`src/rtl/cim_array_pingpong_if.sv`:
```
`default_nettype none
// +--------------------------------------------------------------------------+
// | Interface : cim_array_pingpong_if                                        |
// | Purpose   : Bundles the loader stream, the swap handshake and the        |
// |             inverted weight outputs of cim_array_pingpong.               |
// | Modports  : master - weight DMA / controller side (drives ld_*, swap_req)|
// |             slave  - the CIM array itself                                |
// | Option    : CIM_ARRAY_BANK_MASK_EN adds ld_mask[NUM_BANKS]               |
// | Revision  : 1.0 - initial release                                        |
// +--------------------------------------------------------------------------+
interface cim_array_pingpong_if #(
   parameter int NUM_BANKS = 2,
   parameter int ROWS      = 8,
   parameter int D_W       = 24
) ();

   localparam int c_nw_w = NUM_BANKS * (ROWS / 2) * D_W;

   // Loader stream
   logic              ld_start;
   logic              ld_valid;
   logic              ld_ready;
   logic [D_W-1:0]    ld_data;
   logic              ld_done;
`ifdef CIM_ARRAY_BANK_MASK_EN
   logic [NUM_BANKS-1:0] ld_mask;
`endif

   // Status and plane exchange
   logic              shadow_full;
   logic              busy;
   logic              swap_req;
   logic              swap_ack;
   logic              active_sel;

   // Inverted active-plane weights towards the MAC units
   logic [c_nw_w-1:0] nW_low;
   logic [c_nw_w-1:0] nW_high;

   modport master (
`ifdef CIM_ARRAY_BANK_MASK_EN
      output ld_mask,
`endif
      output ld_start, ld_valid, ld_data, swap_req,
      input  ld_ready, ld_done, shadow_full, busy, swap_ack, active_sel,
      input  nW_low, nW_high
   );

   modport slave (
`ifdef CIM_ARRAY_BANK_MASK_EN
      input  ld_mask,
`endif
      input  ld_start, ld_valid, ld_data, swap_req,
      output ld_ready, ld_done, shadow_full, busy, swap_ack, active_sel,
      output nW_low, nW_high
   );

endinterface
`default_nettype wire

```
`src/rtl/cim_array_pingpong.sv`:
```
`default_nettype none
// +--------------------------------------------------------------------------+
// | Module    : cim_array_pingpong                                           |
// | Purpose   : Double-buffered CIM weight array. NUM_BANKS x ROWS rows of   |
// |             D_W bits live in two planes. The MAC side reads the inverted |
// |             active plane combinationally while a valid/ready loader      |
// |             fills the shadow plane; swap_req/swap_ack exchanges them.    |
// | Ports     : clk, rst        - clock, asynchronous active-high reset      |
// |             bus (slave)     - ld_start/ld_valid/ld_ready/ld_data/ld_done |
// |                               shadow_full, busy, swap_req/swap_ack,      |
// |                               active_sel, nW_low, nW_high                |
// | Option    : CIM_ARRAY_BANK_MASK_EN - per-bank load mask (bus.ld_mask),   |
// |             sampled at ld_start; masked-off banks keep their contents.   |
// | Revision  : 1.0 - initial release                                        |
// +--------------------------------------------------------------------------+
module cim_array_pingpong #(
   parameter int NUM_BANKS = 2,
   parameter int ROWS      = 8,
   parameter int D_W       = 24
) (
   input  logic                  clk,
   input  logic                  rst,
   cim_array_pingpong_if.slave   bus
);

   localparam int c_row_w  = (ROWS > 1)      ? $clog2(ROWS)      : 1;
   localparam int c_bank_w = (NUM_BANKS > 1) ? $clog2(NUM_BANKS) : 1;
   localparam int c_half   = ROWS / 2;
   localparam int c_nw_w   = NUM_BANKS * c_half * D_W;
   localparam logic [c_row_w-1:0] c_row_last = c_row_w'(ROWS - 1);

   typedef enum logic [1:0] {
      ST_IDLE = 2'd0,
      ST_LOAD = 2'd1,
      ST_DONE = 2'd2
   } state_t;

   state_t                r_state;
   state_t                w_state_nxt;

   logic [D_W-1:0]        r_plane [2][NUM_BANKS][ROWS];
   logic                  r_active_sel;
   logic                  r_shadow_full;
   logic                  r_swap_ack;
   logic [c_row_w-1:0]    r_row_cnt;
   logic [c_bank_w-1:0]   r_bank_cnt;

   logic                  w_swap_grant;
   logic                  w_load_start;
   logic                  w_accept;
   logic                  w_ld_ready;
   logic                  w_ld_done;
   logic [NUM_BANKS-1:0]  w_mask;
   logic [NUM_BANKS-1:0]  w_start_mask;
   logic                  w_nxt_found;
   logic [c_bank_w-1:0]   w_nxt_bank;
   logic [c_bank_w-1:0]   w_first_bank;
   logic [c_nw_w-1:0]     w_nw_low;
   logic [c_nw_w-1:0]     w_nw_high;

   // ------------------------------------------------------------------
   // Bank enable set: the sampled mask when the option is built in,
   // otherwise every bank takes part in a load.
   // ------------------------------------------------------------------
`ifdef CIM_ARRAY_BANK_MASK_EN
   logic [NUM_BANKS-1:0]  r_mask;

   always_ff @(posedge clk or posedge rst) begin
      if (rst) begin
         r_mask <= '0;
      end else if (w_load_start) begin
         r_mask <= bus.ld_mask;
      end
   end

   assign w_mask       = r_mask;
   assign w_start_mask = bus.ld_mask;
`else
   assign w_mask       = '1;
   assign w_start_mask = '1;
`endif

   // Lowest enabled bank strictly above the current one; not found means
   // the bank being filled is the last one of this load.
   always_comb begin
      w_nxt_found = 1'b0;
      w_nxt_bank  = '0;
      for (int b = NUM_BANKS - 1; b >= 0; b--) begin
         if (w_mask[b] && (b > int'(r_bank_cnt))) begin
            w_nxt_found = 1'b1;
            w_nxt_bank  = c_bank_w'(b);
         end
      end
   end

   // First enabled bank of the mask presented with ld_start.
   always_comb begin
      w_first_bank = '0;
      for (int b = NUM_BANKS - 1; b >= 0; b--) begin
         if (w_start_mask[b]) begin
            w_first_bank = c_bank_w'(b);
         end
      end
   end

   // ------------------------------------------------------------------
   // Control FSM
   // ------------------------------------------------------------------
   always_ff @(posedge clk or posedge rst) begin
      if (rst) begin
         r_state <= ST_IDLE;
      end else begin
         r_state <= w_state_nxt;
      end
   end

   always_comb begin
      w_state_nxt  = r_state;
      w_swap_grant = 1'b0;
      w_load_start = 1'b0;
      w_accept     = 1'b0;
      w_ld_ready   = 1'b0;
      w_ld_done    = 1'b0;
      case (r_state)
         ST_IDLE: begin
            // A pending swap has priority over a new load request.
            if (r_shadow_full && bus.swap_req) begin
               w_swap_grant = 1'b1;
            end else if (bus.ld_start) begin
               w_load_start = 1'b1;
               w_state_nxt  = ST_LOAD;
            end
         end
         ST_LOAD: begin
            if (w_mask == '0) begin
               // Empty mask: nothing to fetch, complete immediately.
               w_state_nxt = ST_DONE;
            end else begin
               w_ld_ready = 1'b1;
               if (bus.ld_valid) begin
                  w_accept = 1'b1;
                  if ((r_row_cnt == c_row_last) && !w_nxt_found) begin
                     w_state_nxt = ST_DONE;
                  end
               end
            end
         end
         ST_DONE: begin
            w_ld_done   = 1'b1;
            w_state_nxt = ST_IDLE;
         end
         default: begin
            w_state_nxt = ST_IDLE;
         end
      endcase
   end

   // ------------------------------------------------------------------
   // Planes, counters and status flags
   // ------------------------------------------------------------------
   always_ff @(posedge clk or posedge rst) begin
      if (rst) begin
         r_active_sel  <= 1'b0;
         r_shadow_full <= 1'b0;
         r_swap_ack    <= 1'b0;
         r_row_cnt     <= '0;
         r_bank_cnt    <= '0;
         for (int p = 0; p < 2; p++) begin
            for (int b = 0; b < NUM_BANKS; b++) begin
               for (int r = 0; r < ROWS; r++) begin
                  r_plane[p][b][r] <= '0;
               end
            end
         end
      end else begin
         // Ack is reported in the cycle after the exchange edge.
         r_swap_ack <= w_swap_grant;

         if (w_swap_grant) begin
            r_active_sel  <= ~r_active_sel;
            r_shadow_full <= 1'b0;
         end

         if (w_load_start) begin
            r_shadow_full <= 1'b0;
            r_row_cnt     <= '0;
            r_bank_cnt    <= w_first_bank;
         end

         if (w_accept) begin
            // Only the shadow plane is written, so nW_* never glitch.
            r_plane[~r_active_sel][r_bank_cnt][r_row_cnt] <= bus.ld_data;
            if (r_row_cnt == c_row_last) begin
               r_row_cnt <= '0;
               if (w_nxt_found) begin
                  r_bank_cnt <= w_nxt_bank;
               end
            end else begin
               r_row_cnt <= r_row_cnt + 1'b1;
            end
         end

         if (w_ld_done) begin
            r_shadow_full <= 1'b1;
         end
      end
   end

   // ------------------------------------------------------------------
   // Inverted active plane, split into low and high row halves.
   // ------------------------------------------------------------------
   always_comb begin
      w_nw_low  = '0;
      w_nw_high = '0;
      for (int b = 0; b < NUM_BANKS; b++) begin
         for (int r = 0; r < c_half; r++) begin
            w_nw_low [(b * c_half + r) * D_W +: D_W] = ~r_plane[r_active_sel][b][r];
            w_nw_high[(b * c_half + r) * D_W +: D_W] = ~r_plane[r_active_sel][b][r + c_half];
         end
      end
   end

   assign bus.ld_ready    = w_ld_ready;
   assign bus.ld_done     = w_ld_done;
   assign bus.busy        = (r_state != ST_IDLE);
   assign bus.shadow_full = r_shadow_full;
   assign bus.swap_ack    = r_swap_ack;
   assign bus.active_sel  = r_active_sel;
   assign bus.nW_low      = w_nw_low;
   assign bus.nW_high     = w_nw_high;

endmodule
`default_nettype wire
```
`src/flat_wrapper.sv`:
```
// flat-port wrapper written by rule: the top's interface ports become plain ports
module cim_array_pingpong_flat 
#(
   parameter int NUM_BANKS = 2,
   parameter int ROWS      = 8,
   parameter int D_W       = 24
)
  (clk, rst, bus_ld_start, bus_ld_valid, bus_ld_data, bus_swap_req, bus_ld_ready, bus_ld_done, bus_shadow_full, bus_busy, bus_swap_ack, bus_active_sel, bus_nW_low, bus_nW_high);
  cim_array_pingpong_if #(.NUM_BANKS(NUM_BANKS), .ROWS(ROWS), .D_W(D_W)) bus_i ();
  input  logic clk;
  input  logic rst;
  input wire logic [$bits(bus_i.ld_start)-1:0] bus_ld_start;
  input wire logic [$bits(bus_i.ld_valid)-1:0] bus_ld_valid;
  input wire logic [$bits(bus_i.ld_data)-1:0] bus_ld_data;
  input wire logic [$bits(bus_i.swap_req)-1:0] bus_swap_req;
  output wire logic [$bits(bus_i.ld_ready)-1:0] bus_ld_ready;
  output wire logic [$bits(bus_i.ld_done)-1:0] bus_ld_done;
  output wire logic [$bits(bus_i.shadow_full)-1:0] bus_shadow_full;
  output wire logic [$bits(bus_i.busy)-1:0] bus_busy;
  output wire logic [$bits(bus_i.swap_ack)-1:0] bus_swap_ack;
  output wire logic [$bits(bus_i.active_sel)-1:0] bus_active_sel;
  output wire logic [$bits(bus_i.nW_low)-1:0] bus_nW_low;
  output wire logic [$bits(bus_i.nW_high)-1:0] bus_nW_high;
  assign bus_i.ld_start = bus_ld_start;
  assign bus_i.ld_valid = bus_ld_valid;
  assign bus_i.ld_data = bus_ld_data;
  assign bus_i.swap_req = bus_swap_req;
  assign bus_ld_ready = bus_i.ld_ready;
  assign bus_ld_done = bus_i.ld_done;
  assign bus_shadow_full = bus_i.shadow_full;
  assign bus_busy = bus_i.busy;
  assign bus_swap_ack = bus_i.swap_ack;
  assign bus_active_sel = bus_i.active_sel;
  assign bus_nW_low = bus_i.nW_low;
  assign bus_nW_high = bus_i.nW_high;
  cim_array_pingpong #(.NUM_BANKS(NUM_BANKS), .ROWS(ROWS), .D_W(D_W)) u_core (.clk(clk), .rst(rst), .bus(bus_i));
endmodule
```
`config.mk`:
```
export PLATFORM = asap7
export DESIGN_NAME = cim_array_pingpong_flat
export DESIGN_NICKNAME = d
export VERILOG_FILES = /design/src/rtl/cim_array_pingpong_if.sv /design/src/rtl/cim_array_pingpong.sv /design/src/flat_wrapper.sv
export SDC_FILE = /design/constraint.sdc
export NUM_CORES = 1
export LEC_CHECK = 0
export BUFFER_PORTS_ARGS = -buffer_cell BUFx4_ASAP7_75t_R
export CORE_ASPECT_RATIO = 1.25
export CORE_MARGIN = 0.5
export CORE_UTILIZATION = 54
export CORNER = WC
export DETAILED_ROUTE_END_ITERATION = 16
export GPL_ROUTABILITY_DRIVEN = 0
export PLACE_DENSITY_LB_ADDON = 0.12
export SETUP_SLACK_MARGIN = 30.0
export SLEW_MARGIN = 20
export SYNTH_ARGS = -nofsm -noshare
export SYNTH_HDL_FRONTEND = slang
export SYNTH_SLANG_ARGS = --single-unit
```
`constraint.sdc`:
```
# times in ps, capacitances in fF
create_clock -name clk -period 3430 [get_ports clk]
set_clock_uncertainty 15 [all_clocks]
set_input_delay 0 -clock clk [delete_from_list [all_inputs] [get_ports clk]]
set_output_delay 0 -clock clk [all_outputs]
set_load 2 [all_outputs]
```
==> flow_summary.yaml, run 1 <==
run_status:
  status: "finished clean"
sta:
  drv_slew: 0
  worst_slew_pin_slew_ps: 284
  timing.final.crit_share_pct: 24.7
  layout_setup_ws_ps: 2584
  slew_headroom_pct: 11.3
  setup_viol: 0
  setup_tns_ps: 0
  rsz0062_at_grt: "false"
  finalHoldViolCount: 0
  max_freq_mhz: 1180
  finalCriticalPeriod_ps: 846
worst_setup_path:
  crit_path_cell_trace: "INVx4 -> BUFx5 -> BUFx12f -> BUFx16f -> BUFx5 -> AO21x1 -> BUFx4"
  rrSetupSlack_ps: 2617
  crit_type: "reg2out"
  arrival_ps: 831
  path_max_fanout: 72
  cpLargestDelayFamily: "buffers and inverters"
  worstSetupStartpointType: "flop"
  endpoint_kind: "output port"
  required_ps: 3415
  crit_buf_inv: 6
  crit_slowest_cell: "DFFASRHQNx1"
  cpPeakStageDelay_ps: 116
  crit_path_frequent_cell: "BUFx5"
route:
  initialDrtViolationCount: 1164
  drc: 0
  drtAntennaViolNets: 0
  viasPerCell: 7.81
  dr_wl_m4_um: 2940
  wl_m2_um: 5180
  num_vias: 44900
  totalWireLength_um: 17100
  dr_wl_m3_um: 8470
  wire_per_inst_um: 2.97
  firstDrtPassIters: 7
clock_tree:
  clk_pin_slew_ps: 26
  clkLatencyLatePin_ps: 144
  cts.sinks: 777
  cts_hold_buf: 102
  postCtsSetupBuffers: 0
  cts_root_buf: "BUFx8"
  clockBufferDepth: 3
  cts_max_level: 2
  tritoncts: "built"
  cts_buffers: 42
run:
  drv_cap: 0
pwr:
  clkPwrFrac_pct: 14.6
  p_leak_nw: 7090
  powerDensity_nw_per_um2: 1590
  combPwrFrac_pct: 50.5
  swShare_pct: 33.7
  switchingPower_mw: 0.362
  power.total_mw: 1.08
  ir_drop_mv: 0.567
  p_int_mw: 0.707
  share_seq_of_total_power_pct: 34.9
synthesis:
  synth_cell_types: 24
  synth_top_cells_by_count: "AO21x1 (867), DFFASRHQNx1 (777), OA21x2 (769)"
  synth_seq_cells: 777
  synth_top_cell_area_share_pct: 50.9
  synth_area_per_cell_um2: 0.135
  yosys-top-cells-area: "DFFASRHQNx1 (51%), OA21x2 (14%), AO21x1 (13%), AND2x2 (6.0%), INVx1 (5.5%)"
  ys_warn_count: 1
  async_flop_share_pct: 100
  ys.flop_type: "DFFASRHQNx1"
  yosysTopAreaCell: "DFFASRHQNx1"
  netlist_instances: 4292
  synth_area_um2: 578
  ys_seq_area_share_pct: 50.9
  synth_most_common_cell: "AO21x1"
floorplanning:
  placementRows: 135
  ios: 419
  die_h_um: 37.6
  die_w_um: 30.3
  core-area_um2: 1060
  start_util_pct: 54.3
  die_area_um2: 1140
grt:
  grt_max_degree: 104
  gr-total-overflow: 0
  grt_pass1_wl_um: 24400
  grt_usage_pct: 17.7
  grt_pass1_vias: 38500
placement:
  pre_cts_ws_ps: 2621
  io_buffer_count: 418
  hpwl_um: 8810
finish:
  layout.nets: 5402
  seqCellArea_um2: 295
  layout-area-overhead-vs-synth_pct: 17.5
  drive_gt1_share_pct: 35.3
  n_fill_cell: 5787
  antenna_cells: 0
  multi_input_area_um2: 223
min_path:
  min_path_type: "in2reg"
-- logic make-up after synthesis --
kind of cell              after synthesis  synth area share (%)
AOI/OAI and AO/OA                    1665                  27.3
xor gates and xnor gates                1                0.0277
buffers and inverters                1121                  10.5
DFF                                   777                  50.9
other                                   1               0.00756
and+or+nand+nor                       727                  11.2
-- metal layers --
layer / part of all wire [%] / GRT usage [%] / up-vias
M7: 0.0059 / 0 / -
M6: 0.11 / 0 / 2
M5: 2.7 / 3.04 / 12
M4: 17 / 5.23 / 412
M3: 50 / 37.1 / 4218
M2: 30 / 41.4 / 25100
M1: - / - / 15100
-- area by class of cell --
| type | count | share of cell area [%] |
|---|---|---|
| Clock buffer | 69 | 2.54 |
| Tie cell | 777 | 5.00 |
| Timing Repair Buffer | 649 | 10.0 |
| Multi-Input combinational cell | 2393 | 32.8 |
| Clock inverter | 7 | 0.0945 |
| Inverter | 733 | 4.75 |
| Sequential cell | 777 | 43.4 |
| Tap cell | 338 | 1.45 |
-- worst min-delay path, stage by stage --
cell    delay [ps]
BUFx2           19
BUFx2           23
BUFx2           23
BUFx4           40
OR3x1           26
OA21x2          25
-- registers in the layout, indices dropped and copies added, names as in the netlist --
signal,flops
u_core.r_plane,768
u_core.r_row_cnt,3
u_core.r_state,2
u_core.bus.active_sel,1
u_core.bus.shadow_full,1
u_core.bus.swap_ack,1
u_core.r_bank_cnt,1
-- per-stage QoR --
stage,instances,hold WS (ps),area (um2),util (%)
after floorplan,5068,-8.18,612,-
after global placement,5510,44.5,642,60.3
after detailed placement,5522,44.2,644,60.5
after CTS,5700,0.753,670,62.9
after global routing,5743,1.33,679,63.8
final,5743,8.81,679,63.8
-- final timing paths --
path,startpoint,to,cells after the start
max,u_core.bus.active_sel$_DFFE_PP0P_,bus_nW_low[119],7
min in group asynchronous,rst,u_core.r_plane[340]$_DFFE_PP0P_,7
max in group asynchronous,rst,u_core.r_plane[103]$_DFFE_PP0P_,11
min,bus_ld_data[23],u_core.r_plane[47]$_DFFE_PP0P_,6
min reg2reg,u_core.r_plane[605]$_DFFE_PP0P_,u_core.r_plane[605]$_DFFE_PP0P_,2
max reg2reg,u_core.bus.active_sel$_DFFE_PP0P_,u_core.r_plane[412]$_DFFE_PP0P_,8
-- cells in the final DEF, fill, tap and decap left out, drive strengths merged, types with 27 or more instances in the layout --
cell type / instances
AND2: 400
TIEHI: 777
NAND2: 49
OR3: 247
BUF: 718
OA21: 769
AO21: 867
OAI21: 27
INV: 740
DFFASRHQN: 777
-- power groups by stage --
stage               clock [mW]  sequential (mW)  combinational, mW
finish                   0.157            0.376              0.544
global route             0.162            0.380              0.565
CTS                      0.156            0.375              0.537
detailed placement           0            0.378              0.531
global placement             0            0.377              0.527
floorplan                    0            0.374              0.394
(Power assumes the default switching activity.)
==> run 2, diff against run 1 <==
==> constraint.sdc (replaced) <==
# times in ps, capacitances in fF
create_clock -name clk -period 680 [get_ports clk]
set_clock_uncertainty 15 [all_clocks]
set_input_delay 0 -clock clk [delete_from_list [all_inputs] [get_ports clk]]
set_output_delay 0 -clock clk [all_outputs]
set_load 2 [all_outputs]
==> run 2 against run 1 <==
Net effect:
- count of clock-buffer cells in the layout is 3 lower
- worst hold slack worse by 0.41 ps
- register-to-register slack worse by 2500 ps
- power grew to 5.1 times the previous value
- largest cell class unchanged
==> flow_summary.yaml, run 2 (synthesis gave the netlist of run 1 again) <==
placement:
  hpwl_um: 9400
  pre_cts_ws_ps: 93.2
  io_buffer_count: 418
worst_setup_path:
  crit_slowest_cell: "DFFASRHQNx1"
  required_ps: 665
  crit_path_cell_trace: "BUFx6f -> BUFx8 -> BUFx16f -> AND2x2 -> AO21x1 -> BUFx4"
  cpPeakStageDelay_ps: 115
  endpoint_kind: "output port"
  path_max_fanout: 107
  cpLargestDelayFamily: "buffers and inverters"
  worstSetupStartpointType: "flop"
  crit_buf_inv: 4
  arrival_ps: 663
  crit_type: "reg2out"
finish:
  regMostFlops: "u_core.r_plane"
  fin_util_pct: 64.0
  largestRegisters: "u_core.r_plane (768), u_core.r_row_cnt (3), u_core.r_state (2)"
  drive_gt1_share_pct: 35.5
  layout_common_cells: "AO21x1 (867), DFFASRHQNx1 (777), TIEHIx1 (777)"
  antenna_cells: 0
  layout-area-overhead-vs-synth_pct: 17.9
  final_common_cell: "AO21x1"
  layout.nets: 5423
  largest_reg_flops: 768
pwr:
  p_leak_nw: 7140
  power.total_mw: 5.45
  powerDensity_nw_per_um2: 7980
  ir_drop_mv: 3.31
floorplanning:
  die_h_um: 37.6
  die_w_um: 30.3
  die_area_um2: 1140
  core-area_um2: 1060
  placementRows: 135
  start_util_pct: 54.3
  ios: 419
grt:
  grt_pass1_vias: 38100
  gr-total-overflow: 0
  grt_max_degree: 111
  grt_pass1_wl_um: 24700
  grt_usage_pct: 17.9
sta:
  setup_viol: 0
  max_freq_mhz: 1470
  rsz0062_at_grt: "true"
  slew_headroom_pct: 14.3
  drv_slew: 0
  timing.final.crit_share_pct: 99.7
  finalHoldViolCount: 0
  finalCriticalPeriod_ps: 678
  worst_slew_pin_slew_ps: 274
  setup_tns_ps: 0
  layout_setup_ws_ps: 2.00
  hold_ws_ps: 8.40
route:
  initialDrtViolationCount: 1298
  totalWireLength_um: 17500
  viasPerCell: 7.82
  wl_m2_um: 5300
  dr_wl_m3_um: 8720
  dr_wl_m4_um: 2950
  drc: 0
  wire_per_inst_um: 3.04
  drtAntennaViolNets: 0
  firstDrtPassIters: 4
  num_vias: 45100
clock_tree:
  cts_max_level: 2
  cts_buffers: 42
  clk_pin_slew_ps: 26
  cts.sinks: 777
  tritoncts: "built"
  clockBufferDepth: 3
  cts_root_buf: "BUFx8"
  clkLatencyLatePin_ps: 143
run:
  drv_cap: 0
min_path:
  min_path_type: "in2reg"
run_status:
  status: "finished clean"
run 2: changes by cell type in the layout (fill, tap and decap cells not counted), moves of 4 or more:
cell / previous run / this run
BUFx3: 7 / 11
INVx3: 5 / 9
BUFx2: 152 / 170
BUFx16f: 53 / 48
BUFx10: 20 / 31
BUFx5: 22 / 10
run 2: routing by layer:
metal / track usage [%] / part of all wire, %
M7: 0 / 0
M6: 0 / 0.023
M5: 3.40 / 3.0
M4: 5.65 / 17
M3: 37.3 / 50
M2: 41.7 / 30
run 2: final cells by class:
| class | instances | area [um2] |
|---|---|---|
| Clock buffer | 66 | 17.1 |
| Fill cell | 5700 | 383 |
| Multi-Input combinational cell | 2393 | 223 |
| Clock inverter | 10 | 1.09 |
| Sequential cell | 777 | 295 |
| Timing Repair Buffer | 670 | 70.2 |
| Inverter | 733 | 32.6 |
| Tie cell | 777 | 34.0 |
| Tap cell | 338 | 9.86 |
run 2: stage by stage:
step                area [um2]  std cells
finish                     682       5764
global route               682       5764
CTS                        673       5724
detailed placement         646       5542
global placement           645       5537
floorplan                  612       5068
run 2: worst min-delay path, cell delays in order:
cell and delay [ps]:
BUFx2 23, BUFx2 27, BUFx4 63, OR3x1 53, OA21x2 26
run 2: path summary, 6_finish.rpt:
kind / from / endpoint / slack (ps) / cells after the start
max: u_core.bus.active_sel$_DFFE_PP0P_ / bus_nW_high[36] / 2 / 6
min: bus_ld_data[5] / u_core.r_plane[29]$_DFFE_PP0P_ / 8 / 5
max reg2reg: u_core.r_row_cnt[0]$_DFFE_PP0P_ / u_core.r_plane[56]$_DFFE_PP0P_ / 90 / 7
min reg2reg: u_core.r_plane[604]$_DFFE_PP0P_ / u_core.r_plane[604]$_DFFE_PP0P_ / 86 / 2
max in group asynchronous: rst / u_core.r_plane[425]$_DFFE_PP0P_ / 449 / 8
min in group asynchronous: rst / u_core.r_plane[353]$_DFFE_PP0P_ / 15 / 6
run 2: timing repair:
| item | 4_1_cts | 5_1_grt |
|---|---|---|
| cloned | 0 | 5 |
| hold buffers | 106 | 3 |
| setup buffers | 0 | 1 |
| endpoints found under the hold margin | 1253 | 8 |
| setup endpoints to repair | 243 | 213 |
run 2: report_power, final:
part	internal [mW]	switching, mW
Combinational	1.54	1.19
Sequential	1.62	0.296
Clock	0.418	0.379
==> run 3, diff against run 2 <==
--- a/config.mk
+++ b/config.mk
@@ -6,14 +6,14 @@
 export NUM_CORES = 1
 export LEC_CHECK = 0
 export BUFFER_PORTS_ARGS = -buffer_cell BUFx4_ASAP7_75t_R
-export CORE_ASPECT_RATIO = 1.25
+export CORE_ASPECT_RATIO = 2
 export CORE_MARGIN = 0.5
 export CORE_UTILIZATION = 54
 export CORNER = WC
 export DETAILED_ROUTE_END_ITERATION = 16
 export GPL_ROUTABILITY_DRIVEN = 0
 export PLACE_DENSITY_LB_ADDON = 0.12
-export SETUP_SLACK_MARGIN = 30.0
+export SETUP_SLACK_MARGIN = 20.0
 export SLEW_MARGIN = 20
 export SYNTH_ARGS = -nofsm -noshare
 export SYNTH_HDL_FRONTEND = slang
==> run 3 against run 2 <==
Net effect:
- fmax grew 3.3%
- count of clock-buffer cells in the layout shrank 8
- via count shrank 0.81%
- cell count shrank 0.82%
- sequential share of layout area grew 0.41 points
- combinational power is essentially flat
- clock power grew 11%
- flip-flop and latch count is the same
- critical path depth is the same
- sequential power is essentially flat
- register-to-register slack lost 24 ps
- worst hold slack lost 0.41 ps
- highest routed layer unchanged
==> flow_summary.yaml, run 3 (synthesis gave the netlist of run 1 again) <==
route:
  totalWireLength_um: 16900
  viasPerCell: 7.82
  firstDrtPassIters: 5
  drtAntennaViolNets: 0
  drc: 0
  wire_per_inst_um: 2.96
  initialDrtViolationCount: 1253
  num_vias: 44700
grt:
  grt_max_degree: 111
  grt_usage_pct: 17.5
  grt_pass1_vias: 38500
  grt_pass1_wl_um: 24500
  gr-total-overflow: 0
finish:
  largestRegisters: "u_core.r_plane (768), u_core.r_row_cnt (3), u_core.r_state (2)"
  regMostFlops: "u_core.r_plane"
  final_common_cell: "AO21x1"
  drive_gt1_share_pct: 34.9
  largest_reg_flops: 768
  layout.nets: 5376
  layout_common_cells: "AO21x1 (867), DFFASRHQNx1 (777), TIEHIx1 (777)"
  n_fill_cell: 5659
  layout-area-overhead-vs-synth_pct: 16.8
  antenna_cells: 0
worst_setup_path:
  arrival_ps: 642
  r2r_end: "u_core.r_plane[500]$_DFFE_PP0P_"
  rrSetupSlack_ps: 66
  worstRegToRegCells: 7
  crit_end: "bus_nW_high[69]"
  endpoint_kind: "output port"
  worstSetupStartpointType: "flop"
  crit_buf_inv: 4
  crit_type: "reg2out"
  crit_path_frequent_cell: "BUFx6f"
  crit_slowest_cell: "DFFASRHQNx1"
  path_max_fanout: 92
  r2r-start: "u_core.bus.active_sel$_DFFE_PP0P_"
  crit_path_cell_trace: "BUFx6f -> BUFx2 -> BUFx6f -> AND2x2 -> AO21x1 -> BUFx4"
  cpLargestDelayFamily: "buffers and inverters"
  required_ps: 665
  cpPeakStageDelay_ps: 115
  crit_start: "u_core.bus.active_sel$_DFFE_PP0P_"
  crit_cells: 6
sta:
  setup_tns_ps: 0
  drv_slew: 0
  finalCriticalPeriod_ps: 657
  setup_viol: 0
  worst_slew_pin_slew_ps: 248
  finalHoldViolCount: 0
  max_freq_mhz: 1520
  slew_headroom_pct: 22.5
  timing.final.crit_share_pct: 96.6
  rsz0062_at_grt: "false"
pwr:
  power.total_mw: 5.48
  ir_drop_mv: 3.17
  powerDensity_nw_per_um2: 8120
  p_leak_nw: 7010
floorplanning:
  die_area_um2: 1140
  placementRows: 171
  die_h_um: 47.3
  core-area_um2: 1060
  ios: 419
  die_w_um: 24.1
  start_util_pct: 54.3
clock_tree:
  tritoncts: "built"
  cts_buffers: 38
  clkLatencyLatePin_ps: 122
  cts_root_buf: "BUFx16f"
  clk_pin_slew_ps: 26
  cts_max_level: 2
  clockBufferDepth: 3
  cts.sinks: 777
placement:
  io_buffer_count: 418
  hpwl_um: 9170
min_path:
  hp-start: "bus_ld_data[21]"
  min_path_type: "in2reg"
  holdPathStages: 4
run:
  drv_cap: 0
run_status:
  status: "finished clean"
[run 3: changes by cell type in the layout (fill, tap and decap cells not counted), sizes merged]
| cell | delta |
|---|---|
| BUF | -51 |
| CKINVDC | -1 |
| INV | +1 |
[run 3: final cells by class]
| type | instances | area, um2 | area share, % |
|---|---|---|---|
| sequential | 777 | 295 | 43.6 |
| multi-input combinational | 2393 | 223 | 33.0 |
| tap | 342 | 9.97 | 1.48 |
| timing repair buffer | 627 | 61.4 | 9.08 |
| inverter | 733 | 32.6 | 4.82 |
| clock inverter | 10 | 0.846 | 0.125 |
| clock buffer | 58 | 19.7 | 2.91 |
| tie | 777 | 34.0 | 5.03 |
[run 3: through the flow]
stage	area, um2	util, %	hold slack [ps]	setup slack (ps)	std cells
2_1_floorplan	612	-	-8.18	42.2	5068
3_3_place_gp	645	60.6	24.8	96.4	5544
3_5_place_dp	647	60.8	24.7	84.8	5558
4_1_cts	674	63.3	0.268	24.2	5712
5_1_grt	676	63.5	1.82	25.1	5717
6_report	676	63.5	7.99	23.4	5717
[run 3: worst register-to-register path, stage by stage (launching register included)]
cell	delay [ps]
DFFASRHQNx1	115
BUFx6f	44
BUFx2	74
OR4x1	92
OR5x1	123
BUFx4f	61
BUFx6f	35
OA21x2	38
[run 3: worst min-delay path by stage]
stage	endpoint	slack (ps)
after floorplan	u_core.bus.swap_ack$_DFF_PP0_	-8
after global placement	u_core.r_plane[61]$_DFFE_PP0P_	25
after detailed placement	u_core.r_plane[62]$_DFFE_PP0P_	25
after CTS	u_core.r_plane[439]$_DFFE_PP0P_	0.3
after global routing	u_core.r_plane[357]$_DFFE_PP0P_	2
final	u_core.r_plane[357]$_DFFE_PP0P_	8
[run 3: timing repair]
action,CTS,global route
hold buffers,86,0
endpoints found under the hold margin,804,0
endpoints found under the setup margin,252,93
setup buffers,0,2
[run 3: routing by layer]
layer	track usage, %	vias to the layer above	wire length [um]
M4	5.76	348	3080
M6	0	0	6
M7	0	-	0
M1	-	15100	-
M2	42.9	24800	5270
M3	35.4	4502	8200
M5	2.70	8	390
[run 3: report_power, final]
group | internal (mW) | switching (mW) | leakage, nW
clock network | 0.513 | 0.370 | 448
logic | 1.51 | 1.19 | 4820
registers | 1.62 | 0.267 | 1750
total | 3.65 | 1.82 | 7010
